**src/rtl/nmr_seq_table_engine.sv**
```systemverilog
// Table-driven NMR pulse sequencer: a programmable segment list with a loop range
// drives the phase-cycled TX H-bridge, the ADC clock and the acquisition window.
module nmr_seq_table_engine #(
  parameter int unsigned SEG_DEPTH    = 16,
  parameter int unsigned DUR_WIDTH    = 32,
  parameter int unsigned LOOP_WIDTH   = 16,
  parameter int unsigned TX_DIV_LOG2  = 4,
  parameter int unsigned ADC_DIV_LOG2 = 2,
  localparam int unsigned AW = $clog2(SEG_DEPTH)
) (
  input  logic                  clk_i,
  input  logic                  reset_i,
  input  logic                  seg_wr_en_i,
  input  logic [AW-1:0]         seg_wr_addr_i,
  input  logic [DUR_WIDTH+3:0]  seg_wr_data_i,
  input  logic [AW:0]           seq_len_i,
  input  logic [AW-1:0]         loop_start_i,
  input  logic [AW-1:0]         loop_end_i,
  input  logic [LOOP_WIDTH-1:0] loop_count_i,
  input  logic [1:0]            phase_ofs_i,
  input  logic [DUR_WIDTH-1:0]  tail_delay_i,
  input  logic                  start_i,
  input  logic                  abort_i,
  output logic                  fsmstat_o,
  output logic                  done_o,
  output logic                  cfg_err_o,
  output logic [AW-1:0]         seg_idx_o,
  output logic                  acq_wnd_o,
  output logic                  adc_clk_o,
  output logic                  tx_out_p_o,
  output logic                  tx_out_n_o
);

  localparam int unsigned TW = (TX_DIV_LOG2 > ADC_DIV_LOG2) ? TX_DIV_LOG2 : ADC_DIV_LOG2;

  typedef struct packed {
    logic [DUR_WIDTH-1:0] dur;
    logic                 tx_en;
    logic [1:0]           ph;
    logic                 acq;
  } seg_t;

  typedef enum logic [2:0] {
    S_IDLE,
    S_LOAD,
    S_RUN,
    S_TAIL,
    S_FIN
  } state_t;

  state_t                state_q, state_d;
  seg_t                  table_q [SEG_DEPTH];
  logic [DUR_WIDTH-1:0]  cnt_q, cnt_d;
  logic [LOOP_WIDTH-1:0] loop_rem_q, loop_rem_d;
  logic [AW:0]           seq_len_q, seq_len_d;
  logic [AW-1:0]         loop_start_q, loop_start_d;
  logic [AW-1:0]         loop_end_q, loop_end_d;
  logic [1:0]            phase_ofs_q, phase_ofs_d;
  logic [DUR_WIDTH-1:0]  tail_q, tail_d;
  logic [AW-1:0]         seg_idx_q, seg_idx_d;
  logic                  out_en_q, out_en_d;
  logic [1:0]            ph_q, ph_d;
  logic                  acq_q, acq_d;
  logic                  fsmstat_q, fsmstat_d;
  logic                  done_q, done_d;
  logic                  cfg_err_q, cfg_err_d;
  logic [TW-1:0]         timer_q, timer_d;
  logic                  tx_p_q, tx_p_d;
  logic                  tx_n_q, tx_n_d;
  logic                  adc_q, adc_d;

  logic                  cfg_bad;
  logic                  last_seg;
  logic                  load_seg;
  logic [AW-1:0]         next_idx;
  logic [1:0]            ofs_use;
  logic [1:0]            quad_d;
  seg_t                  entry;

  assign cfg_bad  = (seq_len_i == '0) ||
                    (seq_len_i > (AW+1)'(SEG_DEPTH)) ||
                    ({1'b0, loop_end_i} >= seq_len_i) ||
                    (loop_start_i > loop_end_i);
  assign last_seg = ({1'b0, seg_idx_q} == (seq_len_q - (AW+1)'(1)));

  // Segment table; not reset, and frozen while a sequence is active.
  always_ff @(posedge clk_i) begin
    if (seg_wr_en_i && !fsmstat_q) begin
      table_q[seg_wr_addr_i] <= seg_t'(seg_wr_data_i);
    end
  end

  always_ff @(posedge clk_i) begin
    if (reset_i) begin
      state_q      <= S_IDLE;
      cnt_q        <= '0;
      loop_rem_q   <= '0;
      seq_len_q    <= '0;
      loop_start_q <= '0;
      loop_end_q   <= '0;
      phase_ofs_q  <= '0;
      tail_q       <= '0;
      seg_idx_q    <= '0;
      out_en_q     <= 1'b0;
      ph_q         <= '0;
      acq_q        <= 1'b0;
      fsmstat_q    <= 1'b0;
      done_q       <= 1'b0;
      cfg_err_q    <= 1'b0;
      timer_q      <= '0;
      tx_p_q       <= 1'b0;
      tx_n_q       <= 1'b0;
      adc_q        <= 1'b0;
    end else begin
      state_q      <= state_d;
      cnt_q        <= cnt_d;
      loop_rem_q   <= loop_rem_d;
      seq_len_q    <= seq_len_d;
      loop_start_q <= loop_start_d;
      loop_end_q   <= loop_end_d;
      phase_ofs_q  <= phase_ofs_d;
      tail_q       <= tail_d;
      seg_idx_q    <= seg_idx_d;
      out_en_q     <= out_en_d;
      ph_q         <= ph_d;
      acq_q        <= acq_d;
      fsmstat_q    <= fsmstat_d;
      done_q       <= done_d;
      cfg_err_q    <= cfg_err_d;
      timer_q      <= timer_d;
      tx_p_q       <= tx_p_d;
      tx_n_q       <= tx_n_d;
      adc_q        <= adc_d;
    end
  end

  // Next state; every output register is computed from the next-cycle values.
  always_comb begin
    state_d      = state_q;
    cnt_d        = cnt_q;
    loop_rem_d   = loop_rem_q;
    seq_len_d    = seq_len_q;
    loop_start_d = loop_start_q;
    loop_end_d   = loop_end_q;
    phase_ofs_d  = phase_ofs_q;
    tail_d       = tail_q;
    seg_idx_d    = seg_idx_q;
    out_en_d     = out_en_q;
    ph_d         = ph_q;
    acq_d        = acq_q;
    fsmstat_d    = fsmstat_q;
    done_d       = 1'b0;
    cfg_err_d    = 1'b0;
    load_seg     = 1'b0;
    next_idx     = seg_idx_q;
    ofs_use      = phase_ofs_q;
    entry        = '0;

    case (state_q)
      S_IDLE: begin
        if (start_i) begin
          if (cfg_bad) begin
            cfg_err_d = 1'b1;
          end else begin
            state_d = S_LOAD;
          end
        end
      end
      S_LOAD: begin
        seq_len_d    = seq_len_i;
        loop_start_d = loop_start_i;
        loop_end_d   = loop_end_i;
        phase_ofs_d  = phase_ofs_i;
        tail_d       = tail_delay_i;
        loop_rem_d   = (loop_count_i == '0) ? '0 : loop_count_i - LOOP_WIDTH'(1);
        fsmstat_d    = 1'b1;
        if (abort_i) begin
          state_d  = S_FIN;
          out_en_d = 1'b0;
          acq_d    = 1'b0;
        end else begin
          state_d  = S_RUN;
          load_seg = 1'b1;
          next_idx = '0;
          ofs_use  = phase_ofs_i;
        end
      end
      S_RUN: begin
        if (abort_i) begin
          state_d  = S_FIN;
          out_en_d = 1'b0;
          acq_d    = 1'b0;
        end else if (cnt_q != '0) begin
          cnt_d = cnt_q - DUR_WIDTH'(1);
        end else if ((seg_idx_q == loop_end_q) && (loop_rem_q != '0)) begin
          load_seg   = 1'b1;
          next_idx   = loop_start_q;
          loop_rem_d = loop_rem_q - LOOP_WIDTH'(1);
        end else if (last_seg) begin
          out_en_d = 1'b0;
          acq_d    = 1'b0;
          if (tail_q != '0) begin
            state_d = S_TAIL;
            cnt_d   = tail_q - DUR_WIDTH'(1);
          end else begin
            state_d = S_FIN;
          end
        end else begin
          load_seg = 1'b1;
          next_idx = seg_idx_q + AW'(1);
        end
      end
      S_TAIL: begin
        if (abort_i || (cnt_q == '0)) begin
          state_d = S_FIN;
        end else begin
          cnt_d = cnt_q - DUR_WIDTH'(1);
        end
      end
      S_FIN: begin
        state_d   = S_IDLE;
        fsmstat_d = 1'b0;
        done_d    = 1'b1;
        seg_idx_d = '0;
        out_en_d  = 1'b0;
        acq_d     = 1'b0;
        ph_d      = '0;
      end
      default: state_d = S_IDLE;
    endcase

    // A zero-duration entry still occupies one cycle, with TX and ACQ forced off.
    entry = table_q[next_idx];
    if (load_seg) begin
      seg_idx_d = next_idx;
      ph_d      = entry.ph + ofs_use;
      if (entry.dur == '0) begin
        out_en_d = 1'b0;
        acq_d    = 1'b0;
        cnt_d    = '0;
      end else begin
        out_en_d = entry.tx_en;
        acq_d    = entry.acq;
        cnt_d    = entry.dur - DUR_WIDTH'(1);
      end
    end

    timer_d = (fsmstat_d && fsmstat_q) ? timer_q + TW'(1) : '0;
    quad_d  = timer_d[TX_DIV_LOG2-1 -: 2] + ph_d;
    tx_p_d  = out_en_d & quad_d[1];
    tx_n_d  = out_en_d & ~quad_d[1];
    adc_d   = timer_d[ADC_DIV_LOG2-1];
  end

  assign fsmstat_o  = fsmstat_q;
  assign done_o     = done_q;
  assign cfg_err_o  = cfg_err_q;
  assign seg_idx_o  = seg_idx_q;
  assign acq_wnd_o  = acq_q;
  assign adc_clk_o  = adc_q;
  assign tx_out_p_o = tx_p_q;
  assign tx_out_n_o = tx_n_q;

endmodule
```
**config.mk**
```make
export PLATFORM = ihp-sg13g2
export DESIGN_NAME = nmr_seq_table_engine
export DESIGN_NICKNAME = d
export VERILOG_FILES = /design/src/rtl/nmr_seq_table_engine.sv
export SDC_FILE = /design/constraint.sdc
export NUM_CORES = 1
export LEC_CHECK = 0
export BUFFER_PORTS_ARGS = -buffer_cell sg13g2_buf_2
export CAP_MARGIN = 30
export CORE_ASPECT_RATIO = 2
export CORE_MARGIN = 20
export CORE_UTILIZATION = 30
export DETAILED_ROUTE_END_ITERATION = 10
export PLACE_DENSITY_LB_ADDON = 0.2
export SLEW_MARGIN = 10
export SYNTH_ARGS = -nofsm -noshare
export SYNTH_HDL_FRONTEND = slang
export SYNTH_SLANG_ARGS = --single-unit
export TNS_END_PERCENT = 50
```
**constraint.sdc**
```tcl
create_clock -name clk_i -period 4.1 [get_ports clk_i]
set_clock_uncertainty 0.1 [all_clocks]
set_input_delay 0.615 -clock clk_i [delete_from_list [all_inputs] [get_ports clk_i]]
set_output_delay 0.615 -clock clk_i [all_outputs]
set_load 0.1 [all_outputs]
```
; ---- Word level (Yosys, flattened, before mapping)
; Memory sizes are Yosys's and may differ from the RTL's.
; Cells that the tools add are included.
[op_classes]
n_addsub = 10
order_cmp = 3
eq_ne = 24
muxes = 64
bitwise = 6
n_reduce_logical = 26
[ops]
columns = op, count
row1 = $mux 32, 8
row2 = $sub 32x1->32 const B, 3
row3 = $logic_not 32->1, 2
row4 = $mux 16, 4
row5 = $pmux 32 s2, 1
row6 = $reduce_bool 32->1, 2
row7 = $mux 4, 8
row8 = $pmux 16 s2, 1
row9 = $sub 16x1->16 const B, 2
row10 = $mux 3, 9
row11 = $ne 4x4->1 const B, 6
row12 = $mux 1, 23
row13 = $ne 3x3->1 const B, 6
row14 = $logic_not 16->1, 1
row15 = $reduce_bool 16->1, 1
row16 = $ne 2x2->1 const B, 6
row17 = $pmux 3 s4, 1
row18 = $reduce_and 6->1, 2
row19 = $add 4x1->4 const B, 2
row20 = $mux 2, 4
row21 = $pmux 4 s2, 1
row22 = $eq 3x2->1 const B, 2
row23 = $pmux 1 s3, 2
row24 = $eq 4x5->1, 1
row25 = other kinds (23), 35
[word_totals]
regBits = 116
mem_bits_rw = 576
in_bits = 108
output_inout_bits = 11
wordCells = 154
mem_count = 1
[memory_table]
columns = name, words, word_bits, rd, rd_ports_with_merged_regs, write_ports, line_no
row1 = table_q, 16, 36, 1, 0, 1, 52  ; seg_t table_q [SEG_DEPTH];

; ---- Longest topological paths before layout
; Gate-level depths: netlist of run 1.
; An unclocked memory read counts as a cell.
[logic_depth]
depth_word = 13
depth_mapped = 26
mapped_depth_nobuf = 15

; ---- Worst setup path before layout of run 1
; No wires, ideal clock.
[synth_timing]
path_type = flip-flop to flip-flop
startpoint = register seg_idx_q[1], in the netlist seg_idx_o[1]
endpoint = register tx_p_q, in the netlist tx_out_p_o
setup_ps = 124
arrival_time_ps = 3519
required_time_ps = 3876
setup_slack_ps = 357
path_stages_with_launch = 24
path_buffers = 10
period_less_slack_ps = 3743
cell_sequence = dfrbpq_1 > buf_2 > xnor2_1 > nand4_1 > a21oi_2 > buf_4 > mux2_2 > mux2_1 > buf_1 > nor2_2 > buf_8 > buf_8 > buf_8 > buf_4 > buf_4 > buf_4 > buf_2 > mux4_1 > mux4_1 > xor2_1 > xnor2_1 > a21oi_1 > xnor2_1 > nor2b_1
[synth_via]
elab_chain_len = 11
word_cells_on_any_way = 28
classes_between = add/sub (3) / eq/ne (2) / mux (19) / bitwise (1) / reduce/logical (2) / memory (1)
[synth_lines]
columns = item, line_no
row1 = "start, declared", 60  ; logic [AW-1:0] seg_idx_q, seg_idx_d;
row2 = "start signal, assigned", 123  ; seg_idx_q <= seg_idx_d;
row3 = $add 4x1->4 (tied with other cells), 210  ; next_idx = seg_idx_q + AW'(1);
row4 = $mux 4 / $logic_and 1x1->1 (equally long branches), "199, 195"
row5 = $mux 4, 195  ; end else if ((seg_idx_q == loop_end_q) && (loop_rem_q != '0)) begin
row6 = $mux 4, 193  ; end else if (cnt_q != '0) begin
row7 = $mux 4, 189  ; if (abort_i) begin
row8 = $pmux 4 s2, 159  ; case (state_q)
row9 = $mem_v2 16x36, -
row10 = $add 2x2->2 / $logic_not 32->1 (equally long branches), "236, 237"
row11 = $mux 2 / $mux 1 (equally long branches), "234, 237"
row12 = $add 2x2->2 / $mux 1 (equally long branches), "249, 234"
row13 = $and 1x1->1 (*), 250  ; tx_p_d = out_en_d & quad_d[1];
row14 = "end signal, assigned", 131  ; tx_p_q <= tx_p_d;
row15 = "end, declared", 68  ; logic tx_p_q, tx_p_d;
; Mark *: on every way between the ends. The rest lies on a longest branch, timed or not.
; A chain may end at the register's enable or synchronous reset.

; ---- Worst setup path in the final report of run 1
[layout_timing]
startpoint = register cnt_q[13]
endpoint = register cnt_q[9]
[layout_via]
elab_chain_len = 8
word_cells_on_any_way = 24
classes_between = add/sub (1) / eq/ne (5) / mux (11) / reduce/logical (6) / memory (1)
[layout_lines]
columns = item, line_no
row1 = "start, declared", 53  ; logic [DUR_WIDTH-1:0] cnt_q, cnt_d;
row2 = "start signal, assigned", 116  ; cnt_q <= cnt_d;
row3 = $reduce_bool 32->1, 193
row4 = $mux 4, 193
row5 = $mux 4, 189
row6 = $pmux 4 s2, 159
row7 = $mem_v2 16x36, -
row8 = $sub 32x1->32 / $logic_not 32->1 (equally long branches), "244, 237"
row9 = $mux 32, 237  ; if (entry.dur == '0) begin
row10 = $mux 32, 234  ; if (load_seg) begin
; Several ways; a longest one is shown, not always the timed one. The select of a mux whose other input is x is not followed.

==> flow_summary_export.csv, run 1 <==
group,metric,value,unit
status,outcome,"complete, but fails checks",
status,violations,"fanout limit",
sta,tns,0,ns
yosys,ys_ff_latch,691,
finish,drive_gt1_share,9.214,%
cts,cts_max_level,4,
detailed_routing,ant_nets,0,
floorplan,fp-row-count,172,
yosys,yosysSeqAreaShare,52.55,%
finish,fill_cells,13300,
yosys,yosys_warnings,1,
place,io_buffers,118,
place,dpl.hpwl,119.7,mm
cts,cts_tree,"built",
yosys,synth_comb_area_leader,"multiplexers",
floorplan,initial_core_util,30.26,%
min_path,hold_class,"reg2reg",
setup_path,r2r_end,"cnt_q[9]",
setup_path,cp.arrival,3.97,ns
sta,drv_fanout,1,
sta,setup_viol,0,
setup_path,crit_required,4.23,ns
sta,slew_viol_final,0,
detailed_routing,highest_layer,"Metal5",
setup_path,endpoint_kind,"flip-flop",
detailed_routing,num_vias,25020,
yosys,synth-xor-area-share,1.735,%
floorplan,n_tap_cell,0,
setup_path,worst-r2r-setup-slack,0.26,ns
detailed_routing,wl,153.3,mm
sta,fin_ws,0.2575,ns
finish,diodes,0,
finish,final_core_util,35.80,%
global_route,grt_max_degree,17,
place,placed_area,70820,um^2
cts,cts.clk_slew.worst_paths,0.03,ns
place,dp_slack,0.01428,ns
detailed_routing,viasPerCell,6.146,
place,dpl.cell_count,3942,
job,max-cap-violations,0,
setup_path,cp-endpoint,"cnt_q[9]",
cts,cts_buffers,104,
sta,hold_viol_final,0,
finish,final_nets,4170,
yosys,syn-cell-area,64410,um^2
detailed_routing,first_pass_iters,5,
setup_path,rr_worst_depth,20,
sta,fmax,260.2,MHz
setup_path,startpoint_type,"flip-flop",
sta,rsz0062_at_grt,"no",
pwr,power-per-cell-area,272.1,nW/um^2
yosys,synth_area_per_cell,21.09,um^2
pwr,vdd_drop_max,5.974,mV
finish,area.growth.synth_to_final,18.28,%
pwr,p_leak,8975,nW
cts,cts_root_buf,"buf_16",
setup_path,cp-startpoint,"cnt_q[13]",
cts,cts_hold_buffers,0,
setup_path,r2r-start,"cnt_q[13]",
global_route,grt_first_pass_wirelength,218.8,mm
detailed_routing,wl_metal4,4.151,mm
global_route,grt_pass1_vias,25990,
finish,stdcell_count,4070,
detailed_routing,wl_metal3,59.11,mm
floorplan,die_w,367.7,um
floorplan,core-area,212800,um^2
cts,clockBufferDepth,3,
sta,relSlewSlack,60.71,%
setup_path,path_cells,"nor4_2 > nand4_1 > nor3_2 > nand2_1 > o21ai_1 > buf_1 > buf_1 > buf_1 > a221oi_1 > o21ai_1 > nand4_1 > buf_2 > nor3_1 > nand4_1 > nor4_2 > a21oi_2 > buf_8 > buf_2 > a221oi_1 > nor3_1",
yosys,synth-compound-area-share,7.158,%
yosys,synth_cell_types,38,
min_path,hp-start,"loop_start_q[1]",
cts,cts.sinks,691,
sta,min_period_over_period,93.72,%
yosys,synthCells,3055,
setup_path,cp.buffers_inverters,6,
floorplan,io_pins,119,
detailed_routing,drt-metal2-wl,90.00,mm
pwr,finalPower,20.73,mW
cts,clkLatencyLatePin,0.36,ns
detailed_routing,wire_per_inst,37.66,um
global_route,grt_overflow,0,
yosys,muxShareOfSynthArea,23.41,%
setup_path,cp_max_fo,8,
detailed_routing,drt_iter0_drc,1335,
sta,whs,0.1997,ns
setup_path,crit_type,"reg2reg",
place,gp_congestion,0.4947,
floorplan,die_area,255600,um^2
finish,finalInstanceArea,76190,um^2
setup_path,path_delay_family,"simple AND/OR/NAND/NOR gates",
sta,layout_min_cycle_time,3.843,ns
detailed_routing,drcViolationCount,0,
global_route,grt_usage,7.735,%
setup_path,slowest_stage,"nand4_1",
yosys,yosys.area_share.simple,9.166,%
floorplan,die_h,695.3,um
setup_path,worst-path-stages,20,
setup_path,max_stage_delay,0.29,ns
global_route,antenna_found_initial,3,
sta,tightest_slew,0.9851,ns
==> synth_stat cells (all sizes together) <==
library cell	n	area, um^2
dfrbpq	691	33850
mux2	661	11990
buf	374	3556
nand2	216	1571
a21oi	165	1513
o21ai	157	1424
nor2	103	754.8
a22oi	84	911.3
mux4	81	3086
nor3	61	589.7
nand3	58	526.2
inv	52	283.0
xnor2	45	653.2
a221oi	42	609.6
nor4	41	522.5
nand4	33	359.3
xor2	32	464.5
nand2b	29	263.1
nor2b	26	235.9
and3	18	228.6
or2	16	145.2
nand3b	14	177.8
and2	13	117.9
or3	13	165.1
a21o	12	152.4
and4	9	130.6
or4	8	116.1
tiehi	1	7.258
==> routing by layer <==
| metal | up-vias | global-route usage, % |
|---|---|---|
| Metal5 | - | 0 |
| Metal4 | 8 | 0.2003 |
| Metal3 | 451 | 10.72 |
| Metal2 | 11680 | 21.11 |
| Metal1 | 12880 | - |
==> where the power goes <==
group	switching, mW	internal (mW)
Clock	2.15	4.03
Combinational	1.37	1.51
Sequential	0.540	11.1
==> cell type report <==
class                      instances  area (um^2)  share of cell area, %
inverter                          52        283.0                 0.3715
tie                              691         5015                  6.582
multi-input combinational       1937        26760                  35.13
sequential                       691        33850                  44.43
timing repair buffer             585         5106                  6.701
clock buffer                     114         5171                  6.787
==> kinds of logic (layout without fill, tap and decap cells) <==
kind of cell              after synthesis  after routing
AOI/OAI and AO/OA                     460            460
DFF                                   691            691
buffers and inverters                 426            751
and+or+nand+nor                       658            658
muxes                                 742            742
other                                   1            691
xor gates and xnor gates               77             77
==> flip-flops by register name, indices dropped and copies added (netlist names) <==
register,count
timer_q,4
out_en_q,1
tail_q,32
ph_q,2
seg_idx_o,4
state_q,3
tx_out_p_o,1
table_q,576
done_o,1
seq_len_q,5
cfg_err_o,1
phase_ofs_q,2
loop_start_q,4
tx_out_n_o,1
cnt_q,32
acq_wnd_o,1
loop_rem_q,16
fsmstat_o,1
loop_end_q,4
==> timing repair <==
item	in CTS	in global routing
hold endpoints to repair	0	0
pin swaps	0	11
resized for setup	1	9
endpoints found under the setup margin	3	36
setup buffers	0	14
==> how the worst min path moves through the flow <==
stage | slack [ns] | cells after the start | to
3_3_place_gp | 0.19 | 2 | phase_ofs_q[0]
5_1_grt | 0.17 | 2 | table_q[14][20]
2_1_floorplan | 0.18 | 2 | loop_start_q[2]
3_5_place_dp | 0.19 | 2 | loop_start_q[1]
6_report | 0.20 | 2 | loop_start_q[1]
4_1_cts | 0.18 | 3 | loop_end_q[3]
==> worst register-to-register path, stage by stage (launching register included) <==
cell and delay [ns]:
dfrbpq_1 0.23, nor4_2 0.21, nand4_1 0.29, nor3_2 0.19, nand2_1 0.17, o21ai_1 0.18
buf_1 0.22, buf_1 0.23, buf_1 0.20, a221oi_1 0.12, o21ai_1 0.28, nand4_1 0.17
buf_2 0.12, nor3_1 0.09, nand4_1 0.18, nor4_2 0.22, a21oi_2 0.11, buf_8 0.11
buf_2 0.09, a221oi_1 0.15, nor3_1 0.07
==> cell usage in the layout, fill, tap and decap left out, types with 8 or more instances in the layout <==
| master | synthesis | final |
|---|---|---|
| tiehi | 1 | 691 |
| and2_1 | 13 | 12 |
| a221oi_1 | 42 | 42 |
| and3_1 | 18 | 18 |
| xor2_1 | 32 | 32 |
| buf_1 | 256 | 350 |
| nor3_2 | 5 | 8 |
| or2_1 | 16 | 16 |
| nor3_1 | 56 | 53 |
| nor4_2 | 7 | 9 |
| nor2_1 | 101 | 101 |
| nand3_1 | 58 | 58 |
| buf_16 | 3 | 115 |
| or4_1 | 8 | 8 |
| xnor2_1 | 45 | 45 |
| and4_1 | 9 | 9 |
| nor2b_1 | 26 | 26 |
| mux4_1 | 81 | 81 |
| nand4_1 | 33 | 33 |
| nand2_1 | 215 | 215 |
| nor4_1 | 34 | 32 |
| a21oi_1 | 162 | 162 |
| buf_2 | 58 | 186 |
| or3_1 | 13 | 13 |
| buf_4 | 34 | 33 |
| nand3b_1 | 14 | 14 |
| mux2_1 | 660 | 660 |
| o21ai_1 | 157 | 157 |
| a22oi_1 | 84 | 84 |
| buf_8 | 23 | 15 |
| inv_1 | 52 | 52 |
| a21o_1 | 12 | 11 |
| nand2b_1 | 29 | 29 |
| dfrbpq_1 | 691 | 691 |
Power figures use the tool's default switching activity.
==> run 2, diff against run 1 <==
--- a/config.mk
+++ b/config.mk
@@ -5,13 +5,14 @@
 export SDC_FILE = /design/constraint.sdc
 export NUM_CORES = 1
 export LEC_CHECK = 0
+export ABC_AREA = 1
 export BUFFER_PORTS_ARGS = -buffer_cell sg13g2_buf_2
 export CAP_MARGIN = 30
 export CORE_ASPECT_RATIO = 2
 export CORE_MARGIN = 20
 export CORE_UTILIZATION = 30
 export DETAILED_ROUTE_END_ITERATION = 10
-export PLACE_DENSITY_LB_ADDON = 0.2
+export PLACE_DENSITY = 0.47
 export SLEW_MARGIN = 10
 export SYNTH_ARGS = -nofsm -noshare
 export SYNTH_HDL_FRONTEND = slang
==> run 2 against run 1 <==
  * Count of clock-buffer cells in the layout unchanged
  * Critical endpoint is now cnt_q[7]
  * Critical path type unchanged
  * Non-clock buffer count up 373
  * The flow finishes with violations (fanout limit, setup timing)
  * Critical path depth up 34
==> flow_summary_export.csv, run 2 <==
group,metric,value,unit
min_path,hold_class,"reg2reg",
finish,largest_registers,"table_q: 576 flops, cnt_q: 32 flops, tail_q: 32 flops",
sta,fmax,200.3,MHz
detailed_routing,drcViolationCount,0,
floorplan,n_tap_cell,0,
global_route,grt_overflow,0,
cts,clockBufferDepth,3,
pwr,power-per-cell-area,253.7,nW/um^2
global_route,grt_max_degree,17,
global_route,grt_first_pass_wirelength,238.0,mm
floorplan,initial_core_util,30.24,%
setup_path,cp_common_cell,"buf_1",
yosys,syn-cell-area,64930,um^2
finish,diodes,0,
sta,fin_ws,-0.8932,ns
status,outcome,"complete, but fails checks",
finish,drive_gt1_share,8.886,%
floorplan,die_w,369.0,um
cts,cts.sinks,691,
floorplan,io_pins,119,
yosys,synth_common_cells,"nand2_1, o21ai_1, dfrbpq_1, nand3_1, inv_1",
sta,tightest_slew,0.9038,ns
finish,final_core_util,37.09,%
setup_path,endpoint_kind,"flip-flop",
cts,cts_max_level,4,
setup_path,startpoint_type,"flip-flop",
sta,whs,0.1655,ns
finish,regMostFlops,"table_q",
sta,layout_min_cycle_time,4.993,ns
finish,area.growth.synth_to_final,22.65,%
job,max-cap-violations,0,
sta,setup_viol,36,
floorplan,die_area,257500,um^2
pwr,vdd_drop_max,4.491,mV
global_route,antenna_found_initial,0,
place,dpl.hpwl,125.0,mm
place,gp_congestion,0.4723,
yosys,synth_cell_types,40,
floorplan,core-area,214700,um^2
global_route,grt_usage,8.031,%
sta,drv_fanout,1,
finish,final_common_cell,"nand2_1",
detailed_routing,wire_per_inst,28.42,um
yosys,yosys_warnings,1,
yosys,synth.area.top_cells,"dfrbpq_1, o21ai_1, nand2_1, nand3_1, a21oi_1",
sta,rsz0062_at_grt,"yes",
yosys,yosysTopAreaCell,"dfrbpq_1",
floorplan,fp-row-count,173,
yosys,synth.most_common_cell,"nand2_1",
yosys,synth_area_per_cell,15.32,um^2
global_route,grt_pass1_vias,32180,
detailed_routing,num_vias,31960,
cts,clkLatencyLatePin,0.36,ns
detailed_routing,wl,160.2,mm
sta,min_period_over_period,121.8,%
floorplan,die_h,697.9,um
sta,relSlewSlack,63.96,%
pwr,p_leak,8776,nW
cts,cts.clk_slew.worst_paths,0.03,ns
cts,cts_root_buf,"buf_16",
setup_path,max_stage_delay,0.19,ns
detailed_routing,drt_iter0_drc,1511,
setup_path,cp.arrival,5.13,ns
cts,cts_hold_buffers,0,
sta,slew_viol_final,0,
detailed_routing,viasPerCell,5.668,
cts,cts_buffers,104,
setup_path,rr_worst_depth,54,
setup_path,slowest_stage,"dfrbpq_2",
yosys,ys_ff_latch,691,
yosys,yosysSeqAreaShare,52.14,%
finish,largest_register_ffs,576,
setup_path,cp_max_fo,8,
setup_path,crit_type,"reg2reg",
finish,fill_cells,14040,
finish,final_nets,5738,
yosys,synthCells,4239,
sta,hold_viol_final,0,
place,io_buffers,118,
min_path,hold_path_depth,1,
detailed_routing,ant_nets,0,
status,violations,"fanout limit, setup timing",
yosys,synth-main-ff-cell,"dfrbpq_1",
setup_path,crit_required,4.24,ns
yosys,yosys.area.top_type_share,52.14,%
cts,cts_tree,"built",
finish,mostFrequentLayoutCells,"nand2_1, o21ai_1, buf_1",
detailed_routing,first_pass_iters,5,
-- run 2: worst paths after layout --
kind / startpoint / slack (ns) / to
setup / recovery: loop_rem_q[1] / -0.89 / cnt_q[7]
hold / removal: timer_q[0] / 0.17 / timer_q[0]
setup reg to reg: loop_rem_q[1] / -0.89 / cnt_q[7]
hold reg to reg: timer_q[0] / 0.17 / timer_q[0]
-- run 2: where the power goes --
group / switching, mW / total [mW] / internal, mW
clock network: 2.16 / 6.20 / 4.03
logic: 1.45 / 2.57 / 1.13
registers: 0.483 / 11.4 / 10.9
-- run 2: routing by layer --
metal	vias up	global-route usage, %	wire length (um)
Metal5	-	0	15
Metal4	2	0.2381	5049
Metal3	550	11.26	62230
Metal2	14670	21.73	92930
Metal1	16730	-	-
-- run 2: worst max-delay path: cells and delay by family, from the launching register on --
kind | cells | cell delay (ns)
xor+xnor | 1 | 0.14
simple gates | 19 | 1.95
compound gates | 3 | 0.19
flops | 1 | 0.19
buf+inv | 31 | 2.30
-- run 2: cell type report --
class / count / area (um^2) / share of cell area, %
repair buffers: 958 / 8221 / 10.32
tie cells: 691 / 5015 / 6.298
inverters: 279 / 1589 / 1.996
flip-flops and latches: 691 / 33850 / 42.51
clock buffers: 114 / 5171 / 6.494
multi-input cells: 2905 / 25780 / 32.38
-- run 2: kinds of logic (layout without fill, tap and decap cells) --
group | Yosys count | in the layout | synth area share (%)
flip-flops | 691 | 691 | 52.14
other | 1 | 691 | 0.01118
AO/OA/AOI/OAI | 1129 | 1129 | 16.30
XOR/XNOR | 64 | 64 | 1.431
multiplexers | 30 | 30 | 0.8384
AND/OR/NAND/NOR | 1682 | 1682 | 21.02
buffers and inverters | 642 | 1351 | 8.264
-- run 2: what timing repair did --
item | 4_1_cts | 5_1_grt
endpoints found under the setup margin | 38 | 41
pin swaps | 14 | 16
resized for setup | 30 | 37
setup buffers | 86 | 15
-- run 2: through the flow --
stage	area (um^2)	std cells	setup TNS, ns	setup slack (ns)	power, mW
floorplan	70000	4929	-12.57	-0.3729	13.07
global placement	73430	5431	-29.31	-0.8530	13.93
detailed placement	73430	5431	-31.63	-0.9148	13.96
CTS	79390	5630	-29.46	-0.8507	20.28
global route	79630	5638	-49.04	-1.384	21.01
finish	79630	5638	-31.07	-0.8932	20.20
==> run 3, diff against run 2 <==
--- a/config.mk
+++ b/config.mk
@@ -11,6 +11,7 @@
 export CORE_ASPECT_RATIO = 2
 export CORE_MARGIN = 20
 export CORE_UTILIZATION = 30
+export CTS_BUF_LIST = sg13g2_buf_4
 export DETAILED_ROUTE_END_ITERATION = 10
 export PLACE_DENSITY = 0.47
 export SLEW_MARGIN = 10
==> run 3 against run 2 <==
  * Largest cell class unchanged
  * Critical path type unchanged
  * Die area is the same
  * The flow still finishes with violations (fanout limit, setup timing)
  * Clock power down 44%
  * Maximum frequency about the same
  * Count of clock-buffer cells in the layout up 63
  * Sequential share of layout area rose by 0.83 points
  * Final area down 1.9%
==> flow_summary_export.csv, run 3 (same netlist as run 2, synthesis figures left out) <==
group,metric,value,unit
cts,cts.clk_slew.worst_paths,0.05,ns
place,dpl.hpwl,125.0,mm
pwr,p_switching,3.781,mW
setup_path,cp_max_fo,4,
cts,clkLatencyLatePin,0.63,ns
cts,cts_tree,"built",
finish,largest_registers,"table_q: 576 flops, cnt_q: 32 flops, tail_q: 32 flops",
floorplan,initial_core_util,30.24,%
place,gp_congestion,0.4723,
place,io_buffers,118,
sta,layout_min_cycle_time,4.989,ns
pwr,seqPwrFrac,65.1,%
setup_path,crit_required,4.49,ns
min_path,hold_class,"in2reg",
detailed_routing,wl_metal4,6.359,mm
status,violations,"fanout limit, setup timing",
global_route,top_usage_layer,"Metal2",
sta,setup_viol,36,
detailed_routing,drcViolationCount,0,
setup_path,cp.buffers_inverters,32,
detailed_routing,wl,161.6,mm
global_route,grt_usage,8.074,%
floorplan,die_h,697.9,um
sta,slew_viol_final,0,
cts,cts_root_buf,"buf_4",
setup_path,path_delay_family,"buffers and inverters",
global_route,grt_first_pass_wirelength,239.8,mm
pwr,internal-power,13.69,mW
finish,final_nets,5836,
detailed_routing,num_vias,32560,
detailed_routing,drt-metal2-wl,92.84,mm
detailed_routing,wl_metal3,62.40,mm
global_route,use_metal2,21.85,%
sta,rsz0062_at_grt,"yes",
setup_path,max_stage_delay,0.19,ns
detailed_routing,first_pass_iters,5,
sta,whs,0.1075,ns
cts,cts.sinks,691,
finish,largest_register_ffs,576,
floorplan,die_area,257500,um^2
finish,regMostFlops,"table_q",
pwr,power-per-cell-area,223.7,nW/um^2
global_route,antenna_found_initial,1,
global_route,gr-usage-metal3,11.28,%
finish,drive_gt1_share,10.06,%
status,outcome,"complete, but fails checks",
sta,min_period_over_period,121.7,%
floorplan,fp-row-count,173,
sta,hold_viol_final,0,
sta,drv_fanout,1,
setup_path,endpoint_kind,"flip-flop",
floorplan,die_w,369.0,um
detailed_routing,wire_per_inst,27.83,um
pwr,finalPower,17.48,mW
pwr,power_switching_share,21.64,%
global_route,grt_max_degree,17,
finish,final_common_cell,"nand2_1",
sta,fin_ws,-0.8887,ns
detailed_routing,drt_iter0_drc,1620,
global_route,grt_use_metal4,0.2821,%
sta,relSlewSlack,62.17,%
sta,tightest_slew,0.9486,ns
cts,clockBufferDepth,4,
pwr,p_leak,8775,nW
detailed_routing,viasPerCell,5.607,
pwr,combinationalPowerShare,14.9,%
detailed_routing,ant_nets,0,
job,max-cap-violations,0,
global_route,grt_overflow,0,
pwr,vdd_drop_max,6.239,mV
floorplan,core-area,214700,um^2
pwr,clkPwrFrac,20.0,%
sta,tns,-30.85,ns
setup_path,slowest_stage,"dfrbpq_2",
cts,cts_max_level,5,
global_route,grt_pass1_vias,32510,
floorplan,io_pins,119,
finish,area.growth.synth_to_final,20.30,%
cts,cts_buffers,162,
setup_path,crit_type,"reg2reg",
finish,mostFrequentLayoutCells,"nand2_1, o21ai_1, buf_1",
setup_path,startpoint_type,"flip-flop",
setup_path,cp_common_cell,"buf_1",
sta,fmax,200.5,MHz
place,dp_slack,-0.9148,ns
floorplan,n_tap_cell,0,
setup_path,cp.arrival,5.38,ns
## run 3: per-stage QoR
stage,area [um^2],cells,utilization [%]
after floorplan,70000,4929,-
after global placement,73430,5431,34.20
after detailed placement,73430,5431,34.20
after CTS,77420,5770,36.06
after global routing,78090,5805,36.37
final,78100,5807,36.38
## run 3: area by class of cell
| type | instances | area, um^2 |
|---|---|---|
| fill | 14260 | 136600 |
| clock inverter | 64 | 381.0 |
| inverter | 279 | 1589 |
| timing repair buffer | 998 | 8896 |
| multi-input combinational | 2905 | 25790 |
| antenna | 2 | 10.89 |
| tie | 691 | 5015 |
| clock buffer | 177 | 2569 |
| sequential | 691 | 33850 |
## run 3: what timing repair did
item,4_1_cts,5_1_grt
gates resized for setup,33,39
hold buffers,16,25
hold endpoints to repair,16,28
pin swaps,13,16
cloned,0,0
endpoints found under the setup margin,38,41
setup buffers,82,17
## run 3: worst reg2reg max path, delay by kind of cell, from the launching register on
family	cells	stage delay [ns]
compound gates	2	0.16
xor+xnor	1	0.16
buf+inv	32	2.39
flops	1	0.19
simple gates	19	1.91
## run 3: path summary, 6_finish.rpt
check,start,endpoint,slack [ns],cells after the start
max,loop_rem_q[0],cnt_q[7],-0.89,54
min,seg_wr_data_i[12],table_q[11][12],0.11,3
max reg2reg,loop_rem_q[0],cnt_q[7],-0.89,54
min reg2reg,timer_q[0],timer_q[0],0.17,1
## run 3: power by group through the flow
stage / Sequential (mW) / Combinational [mW] / Clock [mW]
after global routing: 11.5 / 2.97 / 3.85
final: 11.4 / 2.60 / 3.50
after CTS: 11.4 / 2.56 / 3.55
after global placement: 11.5 / 2.43 / 0
after detailed placement: 11.5 / 2.45 / 0
after floorplan: 11.3 / 1.75 / 0
## run 3: routing by layer
layer,vias to the layer above,part of all wire (%)
Metal3,672,39
Metal1,16990,-
Metal5,-,0.0056
Metal2,14890,57
Metal4,2,3.9
